## config.mk

```make
export PLATFORM = asap7
export DESIGN_NAME = bus_master_if
export DESIGN_NICKNAME = d
export VERILOG_FILES = /design/src/rtl/bus_pkg.sv /design/src/rtl/bus_master_if.sv
export SDC_FILE = /design/constraint.sdc
export NUM_CORES = 1
export LEC_CHECK = 0
export BUFFER_PORTS_ARGS = -buffer_cell BUFx2_ASAP7_75t_R
export CAP_MARGIN = 20
export CORE_ASPECT_RATIO = 2
export CORE_MARGIN = 1.2
export CORE_UTILIZATION = 30
export CORNER = TC
export DETAILED_ROUTE_END_ITERATION = 7
export GPL_TIMING_DRIVEN = 0
export PLACE_DENSITY_LB_ADDON = 0.25
export SYNTH_ARGS = -nofsm -noshare
export SYNTH_HDL_FRONTEND = slang
export SYNTH_SLANG_ARGS = --single-unit
```

## constraint.sdc

```tcl
# times in ps, capacitances in fF
create_clock -name clk -period 250 [get_ports clk]
set_input_delay 37.5 -clock clk [delete_from_list [all_inputs] [get_ports clk]]
set_output_delay 37.5 -clock clk [all_outputs]
set_load 1 [all_outputs]
```

## src/rtl/bus_pkg.sv

```systemverilog
// Shared definitions for the CPU-side bus master: data/address widths,
// read/write encoding and the access state machine encoding.
package bus_pkg;

    localparam int WORD        = 32;
    localparam int WORD_ADDR_W = 30;

    localparam logic RW_READ  = 1'b1;
    localparam logic RW_WRITE = 1'b0;

    // Access sequencing: wait for the CPU, win the arbiter, strobe, wait for the slave
    typedef enum logic [1:0] {
        IDLE   = 2'd0,
        REQ    = 2'd1,
        ACCESS = 2'd2,
        WAIT   = 2'd3
    } state_e;

    // The master is busy in every state except IDLE
    function automatic logic busy_state(input state_e s);
        return (s != IDLE);
    endfunction

endpackage

```

## src/rtl/bus_master_if.sv

```systemverilog
// CPU-to-bus master bridge. Accepts one-cycle CPU access strobes, arbitrates
// for the shared bus, issues a single address-strobe cycle and waits for the
// slave's ready, aborting with an error pulse after TIMEOUT cycles.
// Every output is a flop so no input reaches an output combinationally.
module bus_master_if
    import bus_pkg::*;
#(
    parameter int TIMEOUT = 64
) (
    input  logic                   clk,
    input  logic                   rst,
    input  logic                   cpu_req,
    input  logic                   cpu_rw,
    input  logic [WORD_ADDR_W-1:0] cpu_addr,
    input  logic [WORD-1:0]        cpu_wr_data,
    output logic [WORD-1:0]        cpu_rd_data,
    output logic                   cpu_busy,
    output logic                   cpu_done,
    output logic                   cpu_err,
    output logic                   bus_req,
    input  logic                   bus_grnt,
    output logic                   bus_as,
    output logic                   bus_rw,
    output logic [WORD_ADDR_W-1:0] bus_addr,
    output logic [WORD-1:0]        bus_wr_data,
    input  logic [WORD-1:0]        bus_rd_data,
    input  logic                   bus_rdy
);

    // Last counter value allowed before the access is abandoned
    localparam logic [7:0] CNT_LIMIT = 8'(TIMEOUT - 1);

    state_e                 state_q, state_d;
    logic [7:0]             cnt_q, cnt_d;
    logic                   rw_q, rw_d;
    logic [WORD_ADDR_W-1:0] addr_q, addr_d;
    logic [WORD-1:0]        wdata_q, wdata_d;
    logic [WORD-1:0]        rdata_q, rdata_d;
    logic                   done_q, done_d;
    logic                   err_q, err_d;
    logic                   req_q, req_d;
    logic                   as_q, as_d;
    logic                   busy_q, busy_d;

    // Next-state, latch and completion logic for one bus access
    always_comb begin
        state_d = state_q;
        cnt_d   = cnt_q;
        rw_d    = rw_q;
        addr_d  = addr_q;
        wdata_d = wdata_q;
        rdata_d = rdata_q;
        done_d  = 1'b0;
        err_d   = 1'b0;

        case (state_q)
            IDLE: begin
                // Strobes are only honoured here, so nothing gets queued while busy
                if (cpu_req) begin
                    rw_d    = cpu_rw;
                    addr_d  = cpu_addr;
                    wdata_d = cpu_wr_data;
                    state_d = REQ;
                end
            end
            REQ: begin
                // No timeout while waiting for the arbiter
                if (bus_grnt) begin
                    cnt_d   = 8'd0;
                    state_d = ACCESS;
                end
            end
            ACCESS, WAIT: begin
                // Ready wins over the timeout when both land in the same cycle
                if (bus_rdy) begin
                    state_d = IDLE;
                    done_d  = 1'b1;
                    if (rw_q == RW_READ) begin
                        rdata_d = bus_rd_data;
                    end
                end else begin
                    cnt_d = cnt_q + 8'd1;
                    if (cnt_q == CNT_LIMIT) begin
                        state_d = IDLE;
                        done_d  = 1'b1;
                        err_d   = 1'b1;
                    end else begin
                        state_d = WAIT;
                    end
                end
            end
            default: begin
                state_d = IDLE;
            end
        endcase

        // Bus-side controls follow the state being entered so they line up with it
        req_d  = (state_d != IDLE);
        as_d   = (state_d == ACCESS);
        busy_d = busy_state(state_d);
    end

    // State, latched access and registered outputs; reset abandons any access
    always_ff @(posedge clk or negedge rst) begin
        if (!rst) begin
            state_q <= IDLE;
            cnt_q   <= 8'd0;
            rw_q    <= 1'b0;
            addr_q  <= '0;
            wdata_q <= '0;
            rdata_q <= '0;
            done_q  <= 1'b0;
            err_q   <= 1'b0;
            req_q   <= 1'b0;
            as_q    <= 1'b0;
            busy_q  <= 1'b0;
        end else begin
            state_q <= state_d;
            cnt_q   <= cnt_d;
            rw_q    <= rw_d;
            addr_q  <= addr_d;
            wdata_q <= wdata_d;
            rdata_q <= rdata_d;
            done_q  <= done_d;
            err_q   <= err_d;
            req_q   <= req_d;
            as_q    <= as_d;
            busy_q  <= busy_d;
        end
    end

    assign cpu_rd_data = rdata_q;
    assign cpu_busy    = busy_q;
    assign cpu_done    = done_q;
    assign cpu_err     = err_q;
    assign bus_req     = req_q;
    assign bus_as      = as_q;
    assign bus_rw      = rw_q;
    assign bus_addr    = addr_q;
    assign bus_wr_data = wdata_q;

endmodule

```

* Word level (Yosys, flattened, before mapping)
Cells that the tools add are included.
** Storage, ports and cells
- Bits in registers :: 109
** Cells by class
- Equal/unequal tests :: 7
- Add/sub/neg operators :: 1
- Reductions and logical operators :: 7
- Multiplexer cells :: 13
** Operators by type and width (number)
- 8-bit 2-to-1 mux :: 2
- 8-bit one-hot mux with 2 select lines :: 1
- 8-bit by 1-bit adder with 8-bit output, second input constant :: 1
- 8-bit by 6-bit equality test with 1-bit output, second input constant :: 1
- 2-bit 2-to-1 mux :: 4
- 2-bit equality test, second input constant :: 3
- 2-bit one-hot mux with 3 select lines :: 1
- 3-bit AND reduction :: 2
- 1-bit 2-to-1 mux :: 5
- 2-bit != test, second input constant :: 2
- 2-bit nonzero test :: 2
- 2-bit by 1-bit equality test with 1-bit output, second input constant :: 1
- 2-bit zero test :: 1
- 2-bit AND reduction :: 1
- 2-bit OR reduction :: 1

* Longest topological paths before layout
Gate-level depths: netlist of the first run.
- Depth in word-level cells :: 5
- Depth in mapped cells :: 5
- Gate-level depth less buffers :: 4

* Least setup slack after synthesis of the first run
No wires, ideal clock.
- Path kind :: register -> register
- From :: reg cnt_q[0]
- To :: reg cnt_q[3]
- Data required time :: 231.2 ps
- Library setup time :: 18.8 ps
- Period minus slack after synthesis :: 222.9 ps
- Buffers on the path :: 2
- Arrival :: 204.1 ps
- Stages on the path, launching flop included :: 6
- Slack :: 27.1 ps
- Path through :: DFFASRHQNx1 BUFx6f OR5x1 BUFx6f XOR2x2 AND2x2
** Between the ends
- Cells in the longest elaborated chain, start to end :: 3
** Ends and longest elaborated chain
- start, declared :: RTL line bus_master_if.sv:34 : logic [7:0] cnt_q, cnt_d;
- start signal, assigned :: RTL line bus_master_if.sv:119 : cnt_q <= cnt_d;
- 8-bit by 1-bit adder with 8-bit output :: RTL line bus_master_if.sv:82 : cnt_d = cnt_q + 8'd1;
- 8-bit 2-to-1 mux :: RTL line bus_master_if.sv:75 : if (bus_rdy) begin
- 8-bit one-hot mux with 2 select lines :: RTL line bus_master_if.sv:56 : case (state_q)
No other way between the ends. The select of a mux whose other input is x is not followed.
A chain may end at the register's enable or synchronous reset.

* Worst setup path after layout of the first run
- From :: reg state_q[1]
- To :: reg wdata_q[7] (netlist: bus_wr_data[7])
** Between the ends
- Cells in the longest elaborated chain, start to end :: 2
** Ends and longest elaborated chain
- start, declared :: RTL line bus_master_if.sv:33 : state_e state_q, state_d;
- start signal, assigned :: RTL line bus_master_if.sv:118 : state_q <= state_d;
- 2-bit zero test :: RTL line bus_master_if.sv:56
- 2-bit AND reduction (no source line)
- end signal, assigned :: RTL line bus_master_if.sv:122 : wdata_q <= wdata_d;
- end, declared :: RTL line bus_master_if.sv:37 : logic [WORD-1:0] wdata_q, wdata_d;
No other way between the ends.

==> results.sh, run 1 <==
export IMPL_power_frac_comb_pct=45.3
export IMPL_cp_max_fo=10
export IMPL_internal_power_mw=1.552
export IMPL_boundaryPins=200
export IMPL_numCtsBuffers=9
export IMPL_cp_data_required_time_ps=290
export IMPL_area_growth_pct=38.99
export IMPL_dieArea_um2=319.8
export IMPL_async_reset_ff_share_pct=100.0
export IMPL_clock_skew_ps=3.854
export IMPL_layout_cells_non_filler=962
export IMPL_p_total_mw=2.336
export IMPL_start_util_pct=30.72
export IMPL_cts_root_buf="BUFx8"
export IMPL_path_common_cell="BUFx3"
export IMPL_slowest_delay_ps=82
export IMPL_criticalPathCategory="reg2reg"
export IMPL_num_vias=5301
export IMPL_grt_pass1_wl_um=2773
export IMPL_viasPerCell=5.510
export IMPL_start_kind="flop"
export IMPL_synth_xor_area_share_pct=0.2267
export IMPL_power_density_nw_per_um2=23760
export IMPL_grt_use_total_pct=6.906
export IMPL_fin_crit_sh_pct=95.07
export IMPL_slew_viol_final=0
export IMPL_drive_above_1_share_pct=44.40
export IMPL_seqPwrFrac_pct=39.6
export IMPL_htree_num_levels=3
export IMPL_rsz0062_at_grt="no"
export IMPL_clock_latency_ps=58
export IMPL_mappedNetlistArea_um2=70.76
export IMPL_peakVddDrop_mv=8.056
export IMPL_syn_inst=478
export IMPL_worstPathCellList="AND3x1 > BUFx3 > BUFx3 > AND2x2 > AO21x1"
export IMPL_synth_top_cell_by_area="DFFASRHQNx1"
export IMPL_endpoint_kind="flop"
export IMPL_grt_ovfl_total=0
export IMPL_drv_cap=0
export IMPL_fin_crit_ps=237.7
export IMPL_synth_adder_area_share_pct=0
export IMPL_p_leak_nw=66.04
export IMPL_cts_path_max_buffers=2
export IMPL_cts_clk_slew_worst_paths_ps=20
export IMPL_grt_pass1_vias=5104
export IMPL_ys_ff_latch=109
export IMPL_crit_buf_inv=2
export IMPL_drc=0
export IMPL_hold_viol=0
export IMPL_avgSynthCellArea_um2=0.1480
export IMPL_numPortBuffers=199
export IMPL_most_common_layout_cells="216 x BUFx2, 109 x INVx1, 109 x DFFASRHQNx1, 109 x TIEHIx1, 65 x AO21x1"
export IMPL_synth_comb_area_leader="simple AND/OR/NAND/NOR gates"
export IMPL_p_sw_uw=784.0
export IMPL_timing_fmax_mhz=4207
export IMPL_die_y_um=24.12
export IMPL_dp_hpwl_um=1417
export IMPL_crit_slowest_cell="DFFASRHQNx1"
export IMPL_drtIter0Drc=124
export IMPL_grt_max_degree=43
export IMPL_arrival_ps=277
export IMPL_yosysTopAreaCellShare_pct=58.40
export IMPL_diodes=0
export IMPL_core_um2=230.4
export IMPL_seq_area_frac_synth_pct=58.40
export IMPL_place_congestion=0.5343
export IMPL_power_frac_clock_pct=15.1
export IMPL_slew_headroom_pct=56.26
export IMPL_status="finished clean"
export IMPL_hold_class="in2async"
export IMPL_die_w_um=13.26
export IMPL_worst_slew_pin_slew_ps=140.0
export IMPL_final_setup_viol_count=0
export IMPL_rows=79
export IMPL_mostFrequentLayoutCell="BUFx2"
export IMPL_tns_ps=0
export IMPL_postRouteAntennaNets=0
export IMPL_switching_share_pct=33.56
export IMPL_synth_simple_area_share_pct=15.74
export IMPL_r2r_slack_ps=12
export IMPL_num_fill_cells=1213
export IMPL_synth_compound_area_share_pct=15.43
export IMPL_yosysWarnings=1
export IMPL_ys_types=26
export IMPL_nets=899
export IMPL_ys_top_cells_by_area="DFFASRHQNx1 58%, AO21x1 8.0%, AND2x2 7.9%"
export IMPL_cts_sinks=109
export IMPL_dp_cells=945
export IMPL_synthFlopType="DFFASRHQNx1"
export IMPL_crit_family="flip-flops"
export IMPL_wl_per_cell_um=1.870
export IMPL_firstDrtPassIters=3
export IMPL_wirelength_um=1799
export IMPL_cts_tree="built"
[worst register-to-register path, stage by stage (launching register included)]
cell and delay, ps:
DFFASRHQNx1 82, AND3x1 35, BUFx3 30, BUFx3 33, AND2x2 25, AO21x1 15
[metrics by stage]
stage | utilization (%) | area, um2 | hold WS (ps) | worst slack [ps]
global placement | 41.06 | 94.60 | 69.66 | 8.076
finish | 42.69 | 98.34 | 5.014 | 12.31
floorplan | - | 75.48 | 16.34 | 27.08
CTS | 42.66 | 98.28 | 8.136 | 4.043
detailed placement | 41.40 | 95.37 | 59.66 | 6.124
global route | 42.69 | 98.34 | 6.266 | 0.4003
[logic make-up after synthesis]
| group | Yosys count |
|---|---|
| buf+inv | 138 |
| xor+xnor | 1 |
| compound gates | 111 |
| flops | 109 |
| simple gates | 118 |
| other cells | 1 |
[cell type report]
class                           instances  area, um2  area share [%]
Clock buffer                           11      1.954           1.987
Sequential cell                       109      41.32           42.02
Timing Repair Buffer                  202      15.35           15.61
Tie cell                              109      4.768           4.848
Inverter                              109      4.768           4.848
Clock inverter                          5     0.8894          0.9044
Tap cell                              158      4.607           4.685
Multi-Input combinational cell        230      22.28           22.65
Buffer                                 29      2.406           2.446
[sequential cells by signal, summed over array words and instances, names as in the netlist]
signal       cells
bus_addr        30
bus_as           1
bus_rw           1
bus_wr_data     32
cnt_q            8
cpu_busy         1
cpu_done         1
cpu_err          1
cpu_rd_data     32
state_q          2
[path summary, 6_finish.rpt]
| check | start | endpoint | cells past startpoint |
|---|---|---|---|
| hold / removal | rst | cpu_rd_data[16] | 2 |
| setup / recovery | state_q[1] | bus_wr_data[7] | 5 |
| min in group clk | bus_grnt | cnt_q[6] | 3 |
| max in group asynchronous | rst | bus_wr_data[7] | 3 |
| setup reg to reg | state_q[1] | bus_wr_data[7] | 5 |
| hold reg to reg | bus_addr[0] | bus_addr[0] | 2 |
[Yosys cell counts, types with 2 or more instances]
cell / instances
OAI21x1: 3
OR3x1: 4
OA31x2: 2
NOR2x1: 4
NOR3x1: 2
AND2x2: 64
AND3x1: 3
OR4x1: 33
INVx1: 109
BUFx2: 17
AND5x1: 2
DFFASRHQNx1: 109
AO21x1: 65
BUFx3: 10
BUFx6f: 2
OR2x2: 3
OA211x2: 2
OA21x2: 35
AO221x1: 2
[power groups by stage]
| stage | registers [mW] | logic [mW] | clock network [mW] |
|---|---|---|---|
| detailed placement | 0.942 | 1.07 | 0 |
| floorplan | 0.931 | 0.679 | 0 |
| global route | 0.938 | 1.13 | 0.377 |
| global placement | 0.941 | 1.07 | 0 |
| CTS | 0.928 | 1.08 | 0.362 |
| finish | 0.926 | 1.06 | 0.353 |
[metal layers]
layer / wire length (um) / global-route usage, % / share of wire (%) / up-vias
M7: 0 / 0 / 0 / -
M6: 0 / 0 / 0 / 0
M5: 177 / 4.738 / 9.8 / 2
M4: 143 / 2.635 / 7.9 / 126
M3: 845 / 13.37 / 47 / 300
M2: 632 / 13.41 / 35 / 2835
M1: - / - / - / 2038
[timing repair]
item | 4_1_cts | 5_1_grt
resized for setup | 0 | 1
setup buffers | 0 | 0
hold buffers | 1 | 0
setup endpoints to repair | 0 | 35
endpoints found under the hold margin | 21 | 0
(Power assumes the default switching activity.)
==> run 2: changes to the inputs <==
==> constraint.sdc (replaced) <==
# times in ps, capacitances in fF
create_clock -name clk -period 280 [get_ports clk]
set_input_delay 42 -clock clk [delete_from_list [all_inputs] [get_ports clk]]
set_output_delay 42 -clock clk [all_outputs]
set_load 1 [all_outputs]
==> run 2 against run 1 <==
  * Worst hold slack improved by 4.4 ps
  * Clock skew barely moved
  * Routed wire length hardly changed
  * Design area about the same
  * Sequential power down 11%
  * Clock power decreased by 11%
  * Core utilization barely moved
  * Critical path type unchanged
==> results.sh, run 2 (synthesis results as in run 1) <==
export IMPL_numPortBuffers=199
export IMPL_start_util_pct=30.72
export IMPL_grt_pass1_vias=5104
export IMPL_power_density_nw_per_um2=21210
export IMPL_clock_skew_ps=3.808
export IMPL_crit_buf_inv=1
export IMPL_slew_headroom_pct=56.34
export IMPL_dp_hpwl_um=1417
export IMPL_status="finished clean"
export IMPL_m2_usage_pct=13.41
export IMPL_slowest_delay_ps=84
export IMPL_tns_ps=0
export IMPL_cts_clk_slew_worst_paths_ps=20
export IMPL_layout_cells_non_filler=962
export IMPL_cts_root_buf="BUFx8"
export IMPL_hold_viol=0
export IMPL_drc=0
export IMPL_top_usage_layer="M2"
export IMPL_postRouteAntennaNets=0
export IMPL_num_vias=5286
export IMPL_rows=79
export IMPL_core_um2=230.4
export IMPL_wirelength_um=1798
export IMPL_mostFrequentLayoutCell="BUFx2"
export IMPL_drtIter0Drc=110
export IMPL_dieArea_um2=319.8
export IMPL_firstDrtPassIters=3
export IMPL_criticalPathCategory="reg2reg"
export IMPL_place_congestion=0.5343
export IMPL_worstPathCellList="BUFx3 > NOR2x1 > AND5x1 > OA21x2"
export IMPL_cts_resized_gates=0
export IMPL_arrival_ps=287
export IMPL_crit_family="flip-flops"
export IMPL_ctsHoldBuffers=1
export IMPL_drive_above_1_share_pct=44.28
export IMPL_grt_ovfl_total=0
export IMPL_boundaryPins=200
export IMPL_diodes=0
export IMPL_wl_per_cell_um=1.869
export IMPL_endpoint_kind="flop"
export IMPL_grtUsagem3_pct=13.37
export IMPL_wl_m3_um=841
export IMPL_timing_fmax_mhz=4043
export IMPL_grt_max_degree=43
export IMPL_grt_use_total_pct=6.906
export IMPL_drt_m2_wl_um=638
export IMPL_drv_cap=0
export IMPL_cts_sinks=109
export IMPL_dp_cells=945
export IMPL_nets=899
export IMPL_htree_num_levels=3
export IMPL_final_setup_viol_count=0
export IMPL_cts_tree="built"
export IMPL_numCtsBuffers=9
export IMPL_hold_class="in2async"
export IMPL_cts_setup_buffers=0
export IMPL_area_growth_pct=38.90
export IMPL_fin_crit_sh_pct=88.34
export IMPL_cts_path_max_buffers=2
export IMPL_fin_crit_ps=247.4
export IMPL_p_leak_nw=65.99
export IMPL_m4_usage_pct=2.635
export IMPL_peakVddDrop_mv=7.187
export IMPL_most_common_layout_cells="216 x BUFx2, 109 x INVx1, 109 x DFFASRHQNx1, 109 x TIEHIx1, 65 x AO21x1"
export IMPL_dr_wl_m4_um=140
export IMPL_rsz0062_at_grt="no"
export IMPL_cp_data_required_time_ps=320
export IMPL_num_fill_cells=1212
export IMPL_die_w_um=13.26
export IMPL_cp_max_fo=10
export IMPL_slew_viol_final=0
export IMPL_viasPerCell=5.495
export IMPL_worst_slew_pin_slew_ps=139.7
export IMPL_crit_slowest_cell="DFFASRHQNx1"
export IMPL_die_y_um=24.12
export IMPL_clock_latency_ps=58
export IMPL_start_kind="flop"
export IMPL_grt_pass1_wl_um=2773
## run 2: final timing paths
path                             startpoint              end  slack [ps]  cells after the start
worst max-delay path             state_q[1]         cnt_q[7]          33                      4
worst min-delay path                    rst  cpu_rd_data[16]           9                      2
worst max register to register   state_q[1]         cnt_q[7]          33                      4
worst min register to register  bus_addr[0]      bus_addr[0]          69                      2
max in group asynchronous               rst   bus_wr_data[7]         159                      3
min in group clk                   bus_grnt         cnt_q[6]          17                      3
## run 2: metrics by stage
step           utilization, %  cell area (um2)  power (mW)  hold WS (ps)  setup slack [ps]
6_report                42.66            98.28       2.084         9.394             32.63
3_5_place_dp            41.40            95.37       1.796         64.16             36.12
2_1_floorplan               -            75.48       1.437         20.84             57.08
5_1_grt                 42.66            98.28       2.180         10.77             26.69
4_1_cts                 42.66            98.28       2.112         12.64             34.04
3_3_place_gp            41.06            94.60       1.792         69.66             34.64
## run 2: final cells by class
class / count / area, um2 / share of cell area, %
clock inverter: 5 / 0.8894 / 0.9049
sequential: 109 / 41.32 / 42.04
tap: 158 / 4.607 / 4.688
clock buffer: 11 / 1.954 / 1.988
tie: 109 / 4.768 / 4.851
inverter: 109 / 4.768 / 4.851
buffer: 29 / 2.406 / 2.448
timing repair buffer: 202 / 15.35 / 15.62
multi-input combinational: 230 / 22.22 / 22.61
## run 2: power breakdown
part	switching (mW)	leakage, nW	internal (mW)	total (mW)
Combinational	0.456	43.9	0.487	0.943
Clock	0.168	3.26	0.147	0.315
Sequential	0.0743	18.8	0.752	0.826
## run 2: metal layers
layer	share of wire [%]	vias up
M7	0	-
M6	0	0
M5	9.9	2
M4	7.8	126
M3	47	301
M2	35	2819
M1	-	2038
==> run 3: changes to the inputs <==
--- a/config.mk
+++ b/config.mk
@@ -14,6 +14,7 @@
 export DETAILED_ROUTE_END_ITERATION = 7
 export GPL_TIMING_DRIVEN = 0
 export PLACE_DENSITY_LB_ADDON = 0.25
+export REMOVE_ABC_BUFFERS = 1
 export SYNTH_ARGS = -nofsm -noshare
 export SYNTH_HDL_FRONTEND = slang
 export SYNTH_SLANG_ARGS = --single-unit
==> run 3 against run 2 <==
  * Non-clock buffer count decreased by 15
  * Clock skew decreased by 0.092 ps
  * Combinational power increased by 2%
  * Largest cell class unchanged
  * Sequential cell count unchanged
  * Critical path type unchanged
  * Worst hold slack improved by 5.1 ps
  * Register-to-register slack got worse by 23 ps
  * Core utilization decreased by 0.21 points
==> results.sh, run 3 (synthesis results as in run 1) <==
export IMPL_cp_max_fo=32
export IMPL_boundaryPins=200
export IMPL_arrival_ps=308
export IMPL_dieArea_um2=319.8
export IMPL_postRouteAntennaNets=0
export IMPL_drc=0
export IMPL_num_fill_cells=1232
export IMPL_clock_skew_ps=3.716
export IMPL_power_frac_clock_pct=14.3
export IMPL_cts_root_buf="BUFx8"
export IMPL_internal_power_mw=1.397
export IMPL_p_sw_uw=685.4
export IMPL_cts_clk_slew_worst_paths_ps=19
export IMPL_fin_crit_ps=270.2
export IMPL_core_um2=230.4
export IMPL_grt_pass1_wl_um=2803
export IMPL_criticalPathCategory="reg2reg"
export IMPL_rows=79
export IMPL_grt_max_degree=43
export IMPL_dp_hpwl_um=1380
export IMPL_grt_ovfl_total=0
export IMPL_most_common_layout_cells="201 x BUFx2, 109 x INVx1, 109 x DFFASRHQNx1, 109 x TIEHIx1, 65 x AO21x1"
export IMPL_postLayoutCellArea_um2=97.80
export IMPL_wl_per_cell_um=1.925
export IMPL_clock_latency_ps=57
export IMPL_cts_path_max_buffers=2
export IMPL_drive_above_1_share_pct=43.40
export IMPL_dp_cells=926
export IMPL_rsz0062_at_grt="no"
export IMPL_cts_tree="built"
export IMPL_hold_viol=0
export IMPL_peakVddDrop_mv=6.589
export IMPL_multi_input_area_um2=22.35
export IMPL_endpoint_kind="flop"
export IMPL_power_density_nw_per_um2=21290
export IMPL_numCtsBuffers=9
export IMPL_grt_pass1_vias=5036
export IMPL_cp_data_required_time_ps=318
export IMPL_seqPwrFrac_pct=39.6
export IMPL_wirelength_um=1821
export IMPL_nets=884
export IMPL_viasPerCell=5.658
export IMPL_die_w_um=13.26
export IMPL_slew_headroom_pct=23.34
export IMPL_hold_class="in2async"
export IMPL_start_util_pct=30.72
export IMPL_worst_slew_pin_slew_ps=245.3
export IMPL_start_kind="flop"
export IMPL_status="finished clean"
export IMPL_die_y_um=24.12
export IMPL_final_setup_viol_count=0
export IMPL_switching_share_pct=32.91
export IMPL_firstDrtPassIters=3
export IMPL_power_frac_comb_pct=46.1
export IMPL_numPortBuffers=199
export IMPL_slew_viol_final=0
export IMPL_htree_num_levels=3
export IMPL_grt_use_total_pct=6.970
export IMPL_p_leak_nw=66.59
export IMPL_timing_fmax_mhz=3702
export IMPL_fin_hold_ws_ps=14.52
export IMPL_area_growth_pct=38.22
export IMPL_fin_crit_sh_pct=96.48
export IMPL_num_vias=5352
export IMPL_diodes=0
export IMPL_seqCellArea_um2=41.32
export IMPL_layout_cells_non_filler=946
export IMPL_cts_sinks=109
export IMPL_postLayoutCoreUtil_pct=42.46
export IMPL_placed_area_um2=94.95
export IMPL_drtIter0Drc=70
export IMPL_drv_cap=0
export IMPL_place_congestion=0.5277
export IMPL_mostFrequentLayoutCell="BUFx2"
[run 3: metrics by stage]
step | total power [mW] | setup TNS (ps) | setup slack, ps
5_1_grt | 2.181 | 0 | 1.785
2_1_floorplan | 1.402 | -14143 | -195.3
6_report | 2.083 | 0 | 9.844
3_3_place_gp | 1.766 | -26136 | -337.7
3_5_place_dp | 1.797 | -8032 | -131.8
4_1_cts | 2.112 | 0 | 13.40
[run 3: final cells by class]
type                            count  share of cell area [%]
Tap cell                          158                   4.711
Sequential cell                   109                   42.25
Clock buffer                       12                   2.072
Inverter                          109                   4.875
Clock inverter                      3                  0.2385
Tie cell                          109                   4.875
Timing Repair Buffer              216                   18.13
Multi-Input combinational cell    230                   22.85
[run 3: final timing paths]
| path | to | cells past startpoint | from | slack [ps] |
|---|---|---|---|---|
| worst min-delay path | bus_wr_data[17] | 3 | rst | 15 |
| worst max register to register | cpu_rd_data[9] | 4 | state_q[1] | 10 |
| worst max-delay path | cpu_rd_data[9] | 4 | state_q[1] | 10 |
| min in group clk | cnt_q[6] | 3 | bus_grnt | 15 |
| max in group asynchronous | cpu_rd_data[16] | 4 | rst | 194 |
| worst min register to register | bus_addr[22] | 2 | bus_addr[22] | 69 |
[run 3: power groups by stage]
stage	registers, mW	logic (mW)	clock network [mW]
after global placement	0.883	0.883	0
after CTS	0.827	0.978	0.307
after detailed placement	0.866	0.932	0
after global routing	0.837	1.02	0.322
final	0.825	0.960	0.298
after floorplan	0.863	0.539	0
[run 3: timing repair]
item / 4_1_cts / 5_1_grt
hold buffers: 2 / 0
setup endpoints to repair: 103 / 0
resized for setup: 3 / 0
setup buffers: 3 / 0
hold endpoints to repair: 4 / 0
[run 3: metal layers]
metal | vias up | GRT usage [%] | wire [um]
M7 | - | 0 | 0
M3 | 316 | 14.19 | 891
M5 | 0 | 4.060 | 137
M1 | 2007 | - | -
M4 | 102 | 2.660 | 157
M6 | 0 | 0 | 0
M2 | 2927 | 13.33 | 635
[run 3: critical path, cell delays in order (launching register included)]
cell and delay [ps]:
DFFASRHQNx1 67, BUFx6f 31, INVx1 19, AND3x2 77, OA21x2 42
